--- src/rtl/master_tx_pkg.sv ---
`default_nettype none
// ============================================================================
// Module      : master_tx_pkg
// Description : Shared state encodings and handshake byte width for master_tx.
// Revision    : 1.0 - initial release
// ============================================================================
package master_tx_pkg;

    localparam int c_BYTE_W = 8;

    typedef enum logic [1:0] {
        S_IDLE  = 2'd0,
        S_REQ   = 2'd1,
        S_ABORT = 2'd2
    } state_t;

endpackage
`default_nettype wire

--- src/rtl/master_fifo.sv ---
`default_nettype none
// ============================================================================
// Module      : master_fifo
// Description : Synchronous DEPTH x 8 FIFO with show-ahead head and full/empty/count.
// Revision    : 1.0 - initial release
// ============================================================================
module master_fifo
    import master_tx_pkg::*;
#(
    parameter int DEPTH = 4
) (
    input  logic                     clk,
    input  logic                     rst,
    input  logic                     i_push,
    input  logic [c_BYTE_W-1:0]      i_wdata,
    input  logic                     i_pop,
    output logic [c_BYTE_W-1:0]      o_head,
    output logic                     o_full,
    output logic                     o_empty,
    output logic [$clog2(DEPTH):0]   o_count
);

    localparam int c_AW = $clog2(DEPTH);

    logic [c_BYTE_W-1:0] r_mem [DEPTH];
    logic [c_AW:0]       r_wr_ptr;
    logic [c_AW:0]       r_rd_ptr;
    logic                w_push;
    logic                w_pop;

    // Extra MSB on each pointer distinguishes full from empty when indices match.
    assign o_empty = (r_wr_ptr == r_rd_ptr);
    assign o_full  = (r_wr_ptr[c_AW] != r_rd_ptr[c_AW]) &&
                     (r_wr_ptr[c_AW-1:0] == r_rd_ptr[c_AW-1:0]);
    assign o_count = r_wr_ptr - r_rd_ptr;
    assign o_head  = r_mem[r_rd_ptr[c_AW-1:0]];

    assign w_push  = i_push && !o_full;
    assign w_pop   = i_pop && !o_empty;

    always_ff @(posedge clk) begin
        if (!rst) begin
            r_wr_ptr <= '0;
            r_rd_ptr <= '0;
        end else begin
            if (w_push) begin
                r_wr_ptr <= r_wr_ptr + (c_AW+1)'(1);
            end
            if (w_pop) begin
                r_rd_ptr <= r_rd_ptr + (c_AW+1)'(1);
            end
        end
    end

    always_ff @(posedge clk) begin
        if (w_push) begin
            r_mem[r_wr_ptr[c_AW-1:0]] <= i_wdata;
        end
    end

endmodule
`default_nettype wire

--- src/rtl/master_tx.sv ---
`default_nettype none
// ============================================================================
// Module      : master_tx
// Description : Byte master toward the slave handshake stage: FIFO, request FSM,
//               ready timeout and transfer counter.
// Revision    : 1.0 - initial release
// ============================================================================
module master_tx
    import master_tx_pkg::*;
#(
    parameter int DEPTH   = 4,
    parameter int TIMEOUT = 16,
    parameter int CNT_W   = 16
) (
    input  logic                 clk,
    input  logic                 rst,
    input  logic                 i_src_valid,
    input  logic [c_BYTE_W-1:0]  i_src_data,
    output logic                 o_src_ready,
    input  logic                 i_ready,
    output logic                 o_valid,
    output logic                 o_data_en,
    output logic [c_BYTE_W-1:0]  o_data_in,
    output logic                 o_busy,
    output logic                 o_timeout_err,
    input  logic                 i_err_clr,
    output logic [CNT_W-1:0]     o_tx_count
);

    localparam int c_AW = $clog2(DEPTH);
    localparam int c_TW = $clog2(TIMEOUT);

    state_t              r_state;
    logic                r_req;
    logic                r_busy;
    logic                r_err;
    logic [c_TW-1:0]     r_timer;
    logic [CNT_W-1:0]    r_tx_count;

    logic [c_BYTE_W-1:0] w_head;
    logic                w_full;
    logic                w_empty;
    logic [c_AW:0]       w_count;
    logic                w_push;
    logic                w_pop;
    logic                w_last;

    assign w_push = i_src_valid && !w_full;
    assign w_pop  = r_req && i_ready;
    // The pop drains the FIFO only if nothing refills it on the same edge.
    assign w_last = (w_count == (c_AW+1)'(1)) && !w_push;

    master_fifo #(
        .DEPTH   (DEPTH)
    ) u_fifo (
        .clk     (clk),
        .rst     (rst),
        .i_push  (w_push),
        .i_wdata (i_src_data),
        .i_pop   (w_pop),
        .o_head  (w_head),
        .o_full  (w_full),
        .o_empty (w_empty),
        .o_count (w_count)
    );

    always_ff @(posedge clk) begin
        if (!rst) begin
            r_state    <= S_IDLE;
            r_req      <= 1'b0;
            r_busy     <= 1'b0;
            r_err      <= 1'b0;
            r_timer    <= '0;
            r_tx_count <= '0;
        end else begin
            if (i_err_clr) begin
                r_err <= 1'b0;
            end
            case (r_state)
                S_IDLE: begin
                    r_timer <= '0;
                    if (!w_empty) begin
                        r_state <= S_REQ;
                        r_req   <= 1'b1;
                        r_busy  <= 1'b1;
                    end
                end
                S_REQ: begin
                    if (i_ready) begin
                        r_timer    <= '0;
                        r_tx_count <= r_tx_count + CNT_W'(1);
                        if (w_last) begin
                            r_state <= S_IDLE;
                            r_req   <= 1'b0;
                            r_busy  <= 1'b0;
                        end
                    end else if (r_timer == c_TW'(TIMEOUT - 1)) begin
                        // Abort keeps the head byte; a later assignment lets the set beat err_clr.
                        r_state <= S_ABORT;
                        r_req   <= 1'b0;
                        r_timer <= '0;
                        r_err   <= 1'b1;
                    end else begin
                        r_timer <= r_timer + c_TW'(1);
                    end
                end
                S_ABORT: begin
                    r_state <= S_IDLE;
                    r_busy  <= 1'b0;
                end
                default: begin
                    r_state <= S_IDLE;
                    r_req   <= 1'b0;
                    r_busy  <= 1'b0;
                    r_timer <= '0;
                end
            endcase
        end
    end

    assign o_src_ready   = !w_full;
    assign o_valid       = r_req;
    assign o_data_en     = r_req;
    assign o_data_in     = r_req ? w_head : '0;
    assign o_busy        = r_busy;
    assign o_timeout_err = r_err;
    assign o_tx_count    = r_tx_count;

endmodule
`default_nettype wire

--- config.mk ---
export PLATFORM = asap7
export DESIGN_NAME = master_tx
export DESIGN_NICKNAME = d
export VERILOG_FILES = /design/src/rtl/master_tx_pkg.sv /design/src/rtl/master_fifo.sv /design/src/rtl/master_tx.sv
export SDC_FILE = /design/constraint.sdc
export NUM_CORES = 1
export LEC_CHECK = 0
export ABC_AREA = 1
export BUFFER_PORTS_ARGS = -buffer_cell BUFx4_ASAP7_75t_R
export CAP_MARGIN = 0
export CELL_PAD_IN_SITES_DETAIL_PLACEMENT = 0
export CELL_PAD_IN_SITES_GLOBAL_PLACEMENT = 1
export CORE_MARGIN = 2.5
export CORE_UTILIZATION = 42
export CORNER = BC
export CTS_CLUSTER_SIZE = 20
export DETAILED_ROUTE_END_ITERATION = 6
export GPL_TIMING_DRIVEN = 1
export PLACE_DENSITY = 0.86
export SLEW_MARGIN = 15
export SYNTH_ARGS = -nofsm -noshare
export SYNTH_HDL_FRONTEND = slang
export SYNTH_SLANG_ARGS = --single-unit
--- constraint.sdc ---
# times in ps, capacitances in fF
create_clock -name clk -period 180 [get_ports clk]
set_input_delay 27 -clock clk [delete_from_list [all_inputs] [get_ports clk]]
set_output_delay 27 -clock clk [all_outputs]
set_load 2 [all_outputs]
==> metrics.cfg, run 1 <==
[sta]
tns_ps = -868.0
tightest_slew_ps = 72.14
relSlewSlack_pct = 77.46
hold_viol_final = 0
fmax_mhz = 4856
post-route-min-period_ps = 205.9
drv_slew = 0
fin_ws_ps = -25.93
setup_viol = 52
fin_hold_ws_ps = 3.235
skew_ps = 3.982
min_period_over_period_pct = 114.4
rsz0062_at_grt = yes

[worst_setup_path]
arrival_ps = 179
end_kind = output port
reg2reg_to = o_data_en
crit_fanout = 16
reg2regPathDepth = 9
crit-reg2reg-launch = u_fifo.r_rd_ptr[1]
cp_data_required_time_ps = 153
rrSetupSlack_ps = -24
path_class = flop to output port
startpoint_type = flop

[layout]
most-common-layout-cells = AO21x1 (67), DFFHQNx1 (62), BUFx3 (37), INVx1 (36), BUFx4 (32)
fill_cells = 539
final_util_pct = 57.24
syn_to_final_growth_pct = 31.75
multi_input_area_um2 = 25.59
final_common_cell = AO21x1
final_cells = 540
drive_gt1_share_pct = 41.38
final_nets = 473
n_antenna_cell = 0
regArea_um2 = 19.00

[floorplan]
die_y_um = 15.54
die_area_um2 = 241.6
rows = 38
initial_core_util_pct = 43.45
ios = 42
dieWidth_um = 15.54
core_um2 = 107.5

[synth]
synth_compound_area_share_pct = 23.67
synth.top_cell.area_share_pct = 40.59
synth-main-ff-cell = DFFHQNx1
synth_comb_area_leader = simple AND/OR/NAND/NOR gates
ys_top_cells_by_area = DFFHQNx1 (41%), AO21x1 (13%), NOR2x1 (10%)
synth.distinct_cells = 29
ys_ff_latch = 65
synth-simple-area-share_pct = 23.82
yosysWarningCount = 1
synth_xor_area_share_pct = 2.092
yosysTopAreaCell = DFFHQNx1
synth_nets = 381
async_reset_ff_share_pct = 0
synth_area_um2 = 46.70
synth-adder-area-share_pct = 0.4371
avgSynthCellArea_um2 = 0.1272
yosysSeqAreaShare_pct = 40.59
synthCells = 367

[run_status]
failed_checks = setup timing
outcome = finished with violations

[placement]
gp_congestion = 0.5142
port-buffer-count = 41
place_ws_ps = -12.39
dp.cells = 503
dp_hpwl_um = 634.3

[clock_tree]
cts.root.buffer_cell = BUFx2
htree_levels = 3
tritoncts = built
clk_pin_slew_worst_paths_ps = 25
cts_sinks = 65
clock_path_buffers = 2
numCtsBuffers = 9
clock_latency_ps = 46

[global_routing]
overflow = 0
grt_first_pass_wirelength_um = 1462
gr-usage-all-layers_pct = 4.519
grt_pass1_vias = 3137
grt_max_degree = 19

[drt]
vias = 3256
via_per_inst = 6.030
drc_errors = 0
first_pass_iters = 2
wl_per_cell_um = 1.678
drtIter0Drc = 56
drt-total-wl_um = 906
ant_nets = 0

[pwr]
p_leak_nw = 41.74
vdd_drop_max_v = 0.01156
powerDensity_mw_per_mm2 = 31530

[hold_path]
hold_path_class = input port to flop
min_to = o_timeout_err
min_path_cells = 3
hp-start = i_err_clr

[flow_run]
maxCapViolCount = 0

power breakdown:
group	internal (mW)	leakage (nW)	total (mW)	switching, mW
Clock	0.311	1.94	0.520	0.208
Combinational	0.336	29.4	0.583	0.246
Sequential	0.729	10.4	0.838	0.109
Total	1.38	41.7	1.94	0.563
metal layers:
metal | share of wire, % | vias up | track usage [%] | wire [um]
M7 | 0 | - | 0 | 0
M6 | 0 | 0 | 0 | 0
M5 | 2.3 | 0 | 1.421 | 21
M4 | 11 | 27 | 2.840 | 104
M3 | 48 | 124 | 8.505 | 439
M2 | 38 | 1730 | 9.365 | 340
M1 | - | 1375 | - | -
flip-flops by register name, indices dropped and copies added, names as in the netlist, named ones only:
signal	cells
o_data_en	1
u_fifo.r_mem	32
o_timeout_err	1
o_busy	1
o_tx_count	16
u_fifo.r_wr_ptr	3
r_state	2
u_fifo.r_rd_ptr	3
r_timer	4
synthesized netlist by cell type (all sizes together), types with 2 or more instances:
cell type / n
AND2: 10
AND3: 20
AO21: 75
AO32: 3
AOI21: 22
BUF: 19
DFFHQN: 65
INV: 42
NAND2: 22
NAND3: 4
NOR2: 58
OA21: 4
OAI21: 8
OR2: 2
OR4: 3
XNOR2: 2
XOR2: 4
critical path: stages, from the launching register on:
cell	delay, ps
DFFHQNx1	48
BUFx6f	22
AO21x1	17
AO21x1	17
AOI21x1	10
BUFx4f	15
kinds of logic (layout without fill, tap and decap cells):
logic type	Yosys count	in the layout
AND/OR/NAND/NOR	121	121
buffers and inverters	61	158
XOR/XNOR	6	6
adder cells (fa/ha/maj)	1	1
flip-flops	65	65
AO/OA/AOI/OAI	113	113
metrics by stage:
stage	total power [mW]	instance area (um^2)
6_report	1.940	61.53
3_3_place_gp	1.337	54.27
4_1_cts	1.859	58.00
5_1_grt	1.997	61.53
3_5_place_dp	1.341	54.27
2_1_floorplan	1.226	46.77
timing repair:
action,CTS,global route
hold buffers,6,2
setup buffers,4,5
gates cloned,3,1
setup endpoints to repair,23,56
pin swaps,3,16
resized for setup,22,49
endpoints found under the hold margin,24,8
how the worst max path moves through the flow:
stage	startpoint	end	slack, ps	cells after the start
floorplan	u_fifo.r_wr_ptr[1]	u_fifo.r_mem[3][6]	-17	8
global placement	u_fifo.r_wr_ptr[0]	o_data_en	-8	9
detailed placement	u_fifo.r_wr_ptr[0]	o_data_en	-12	9
CTS	flop	o_data_in[7]	-26	5
global route	flop	o_data_in[7]	-34	5
finish	flop	o_data_in[1]	-26	5
layout make-up:
type / count / area share, %
Timing Repair Buffer: 100 / 17.11
Sequential cell: 65 / 30.88
Clock inverter: 1 / 0.1185
Tap cell: 76 / 3.602
Clock buffer: 15 / 3.555
Inverter: 42 / 3.152
Multi-Input combinational cell: 241 / 41.59
(Power assumes the default switching activity.)
==> run 2, diff against run 1 <==
--- a/config.mk
+++ b/config.mk
@@ -17,6 +17,8 @@
 export DETAILED_ROUTE_END_ITERATION = 6
 export GPL_TIMING_DRIVEN = 1
 export PLACE_DENSITY = 0.86
+export RECOVER_POWER = 25
+export SKIP_CTS_REPAIR_TIMING = 1
 export SLEW_MARGIN = 15
 export SYNTH_ARGS = -nofsm -noshare
 export SYNTH_HDL_FRONTEND = slang
==> metrics.cfg, run 2 (same netlist as run 1, synthesis figures left out) <==
[run_status]
outcome = finished with violations
failed_checks = setup timing

[placement]
port-buffer-count = 41
dp.cells = 503
gp_congestion = 0.5142
placed_area_um2 = 54.27
dp_hpwl_um = 634.3
place_ws_ps = -12.39

[sta]
drv_slew = 0
relSlewSlack_pct = 77.45
hold_viol_final = 0
min_period_over_period_pct = 115.5
tightest_slew_ps = 72.15
fmax_mhz = 4808
skew_ps = 4.046
fin_ws_ps = -27.99
rsz0062_at_grt = yes
post-route-min-period_ps = 208.0
setup_viol = 51

[clock_tree]
cts_sinks = 65
tritoncts = built
clock_path_buffers = 2
cts.root.buffer_cell = BUFx2
htree_levels = 3
numCtsBuffers = 9
clk_pin_slew_worst_paths_ps = 25
clock_latency_ps = 46

[layout]
design_area_um2 = 60.97
final_cells = 539
final_common_cell = AO21x1
final_nets = 472
drive_gt1_share_pct = 40.39
most-common-layout-cells = AO21x1 (67), DFFHQNx1 (62), BUFx3 (38), INVx1 (37), BUFx4 (34)
regArea_um2 = 19.00
n_antenna_cell = 0
multi_input_area_um2 = 25.31
syn_to_final_growth_pct = 30.56
largest_reg_flops = 32
fill_cells = 547

[drt]
drt-total-wl_um = 900
via_per_inst = 6.037
first_pass_iters = 2
wirelength_m2_um = 341
m4_wirelength_um = 105
vias = 3254
wl_per_cell_um = 1.670
route.m3.wl_um = 433
ant_nets = 0
drc_errors = 0
drtIter0Drc = 52

[flow_run]
maxCapViolCount = 0

[worst_setup_path]
rrSetupSlack_ps = -22
end_kind = output port
cp_data_required_time_ps = 153
reg2regPathDepth = 9
startpoint_type = flop
arrival_ps = 181
path_class = flop to output port
crit_fanout = 16

[floorplan]
ios = 42
die_y_um = 15.54
die_area_um2 = 241.6
dieWidth_um = 15.54
initial_core_util_pct = 43.45
rows = 38
core_um2 = 107.5

[pwr]
p_leak_nw = 41.05
vdd_drop_max_v = 0.01157
powerDensity_mw_per_mm2 = 31580

[global_routing]
grt_max_degree = 19
gr-usage-all-layers_pct = 4.344
overflow = 0
grt_pass1_vias = 3039
grt_first_pass_wirelength_um = 1408

[hold_path]
hold_path_class = input port to flop
min_path_cells = 3

## run 2: cell count changes in the layout (fill, tap and decap cells not counted), sizes merged
cell	previous run	this run
BUF	115	114
## run 2: final timing paths
path,from,end
worst max-delay path,flop,o_data_in[3]
worst min register to register,o_tx_count[11],o_tx_count[11]
worst min-delay path,i_err_clr,o_timeout_err
worst max register to register,u_fifo.r_rd_ptr[1],o_data_en
## run 2: stage by stage
| stage | TNS (ps) | power, mW | hold WS, ps | util [%] |
|---|---|---|---|---|
| 2_1_floorplan | -531.0 | 1.226 | 29.96 | - |
| 3_3_place_gp | -29.25 | 1.337 | 39.99 | 50.49 |
| 3_5_place_dp | -53.98 | 1.341 | 39.82 | 50.49 |
| 4_1_cts | -384.2 | 1.844 | -2.708 | 52.59 |
| 5_1_grt | -1175 | 1.981 | 1.010 | 56.73 |
| 6_report | -840.0 | 1.925 | 3.302 | 56.73 |
## run 2: where the power goes
group	total, mW	switching, mW	internal, mW
clock	0.520	0.209	0.311
sequential	0.835	0.106	0.729
combinational	0.571	0.244	0.327
total	1.93	0.558	1.37
## run 2: worst max-delay path, stage by stage (launching register included)
cell and delay (ps):
DFFHQNx1 48, BUFx6f 22, AO21x1 17, AO21x1 17
AOI21x1 8, BUFx4 20
## run 2: routing by layer
metal  part of all wire [%]  up-vias  global-route usage, %
M7                        0        -                      0
M6                        0        0                      0
M5                      2.2        0                  1.470
M4                       12       25                  2.744
M3                       48      133                  7.874
M2                       38     1723                  9.255
M1                        -     1373                      -
## run 2: cell type report
class                      instances  share of cell area, %
multi-input combinational        241                  41.51
sequential                        65                  31.16
timing repair buffer              99                  16.83
tap                               76                  3.635
clock buffer                      15                  3.587
inverter                          42                  3.156
clock inverter                     1                 0.1196
==> run 3, diff against run 2 <==
--- a/config.mk
+++ b/config.mk
@@ -8,13 +8,12 @@
 export ABC_AREA = 1
 export BUFFER_PORTS_ARGS = -buffer_cell BUFx4_ASAP7_75t_R
 export CAP_MARGIN = 0
-export CELL_PAD_IN_SITES_DETAIL_PLACEMENT = 0
-export CELL_PAD_IN_SITES_GLOBAL_PLACEMENT = 1
 export CORE_MARGIN = 2.5
-export CORE_UTILIZATION = 42
+export CORE_UTILIZATION = 53
 export CORNER = BC
 export CTS_CLUSTER_SIZE = 20
 export DETAILED_ROUTE_END_ITERATION = 6
+export GPL_ROUTABILITY_DRIVEN = 0
 export GPL_TIMING_DRIVEN = 1
 export PLACE_DENSITY = 0.86
 export RECOVER_POWER = 25
==> metrics.cfg, run 3 (same netlist as run 1, synthesis figures left out) <==
[run_status]
outcome = finished with violations
failed_checks = setup timing

[clock_tree]
tritoncts = built
clk_pin_slew_worst_paths_ps = 28
cts_sinks = 65
htree_levels = 3
clock_latency_ps = 46
numCtsBuffers = 9
cts.root.buffer_cell = BUFx2
clock_path_buffers = 2

[floorplan]
rows = 34
initial_core_util_pct = 54.45
die_area_um2 = 207.0
dieWidth_um = 14.39
core_um2 = 85.76
ios = 42
die_y_um = 14.39

[sta]
fmax_mhz = 4749
relSlewSlack_pct = 76.51
min_period_over_period_pct = 117.0
hold_viol_final = 0
setup_viol = 51
fin_hold_ws_ps = 9.225
drv_slew = 0
tns_ps = -967.3
fin_ws_ps = -30.56
rsz0062_at_grt = yes
skew_ps = 4.564
post-route-min-period_ps = 210.6
tightest_slew_ps = 75.17

[drt]
wl_per_cell_um = 1.851
vias = 3407
drt-total-wl_um = 996
ant_nets = 0
drc_errors = 0
first_pass_iters = 4
drtIter0Drc = 50
via_per_inst = 6.333

[pwr]
p_leak_nw = 42.10
power_mw = 1.899
vdd_drop_max_v = 0.009816
powerDensity_mw_per_mm2 = 31070

[worst_setup_path]
arrival_ps = 184
cp_data_required_time_ps = 153
crit_fanout = 7
startpoint_type = flop
critPathMaxStageDelay_ps = 56
crit_chain = BUFx6f > AO21x1 > AO21x1 > AOI21x1 > BUFx4f
end_kind = output port
slowest_stage = DFFHQNx2
path_class = flop to output port
crit_top_cell = AO21x1

[layout]
fill_cells = 385
design_area_um2 = 61.12
drive_gt1_share_pct = 41.28
final_common_cell = AO21x1
largest_reg_flops = 32
n_antenna_cell = 0
final_cells = 538
most-common-layout-cells = AO21x1 (67), DFFHQNx1 (60), BUFx3 (42), INVx1 (38)
syn_to_final_growth_pct = 30.88
final_util_pct = 71.27
final_nets = 479

[global_routing]
overflow = 0
grt_pass1_vias = 3133
gr-usage-all-layers_pct = 5.175
grt_max_degree = 19
grt_first_pass_wirelength_um = 1430

[placement]
dp.cells = 496
port-buffer-count = 41
placed_area_um2 = 54.12
dp_hpwl_um = 653
place_ws_ps = -11.11

[flow_run]
maxCapViolCount = 0

[hold_path]
hold_path_class = input port to flop

## run 3: cell types whose count changed in the layout (fill, tap and decap cells not counted), moves of 2 or more
cell | previous run | this run
BUFx6f | 6 | 9
NAND2x1 | 21 | 19
DFFHQNx2 | 3 | 5
DFFHQNx1 | 62 | 60
NOR2x1 | 31 | 33
NAND2x2 | 1 | 3
NOR2x2 | 27 | 25
BUFx3 | 38 | 42
## run 3: layer usage
metal | GRT usage, % | part of all wire [%] | routed length, um | up-vias
M5 | 1.225 | 1.4 | 14 | 0
M3 | 10.39 | 53 | 524 | 154
M1 | - | - | - | 1387
M2 | 10.34 | 35 | 349 | 1844
M7 | 0 | 0 | 0 | -
M4 | 3.232 | 11 | 107 | 22
M6 | 0 | 0 | 0 | 0
## run 3: path summary, 6_finish.rpt
path / startpoint / to / slack, ps / cells after the start
max: flop / o_data_in[7] / -31 / 5
min: i_src_data[0] / u_fifo.r_mem[2][0] / 9 / 3
max reg2reg: u_fifo.r_wr_ptr[1] / u_fifo.r_mem[0][7] / -28 / 8
min reg2reg: o_tx_count[11] / o_tx_count[11] / 40 / 1
## run 3: worst max-delay path: cells and delay by family, from the launching register on
| family | cells | cell delay (ps) |
|---|---|---|
| DFF | 1 | 56 |
| buffers and inverters | 2 | 36 |
| AOI/OAI and AO/OA | 3 | 44 |
## run 3: final cells by class
type	instances	area (um^2)	area share, %
clock buffer	14	1.866	3.053
clock inverter	2	0.1458	0.2385
inverter	42	1.925	3.149
multi-input combinational	241	25.30	41.39
sequential	65	19.03	31.13
tap	68	1.983	3.244
timing repair buffer	106	10.88	17.80
## run 3: where the power goes
part           leakage [nW]  switching, mW  total (mW)  internal (mW)
sequential             10.5          0.111       0.840          0.730
clock                  1.67          0.207       0.471          0.265
combinational          29.9          0.256       0.587          0.331
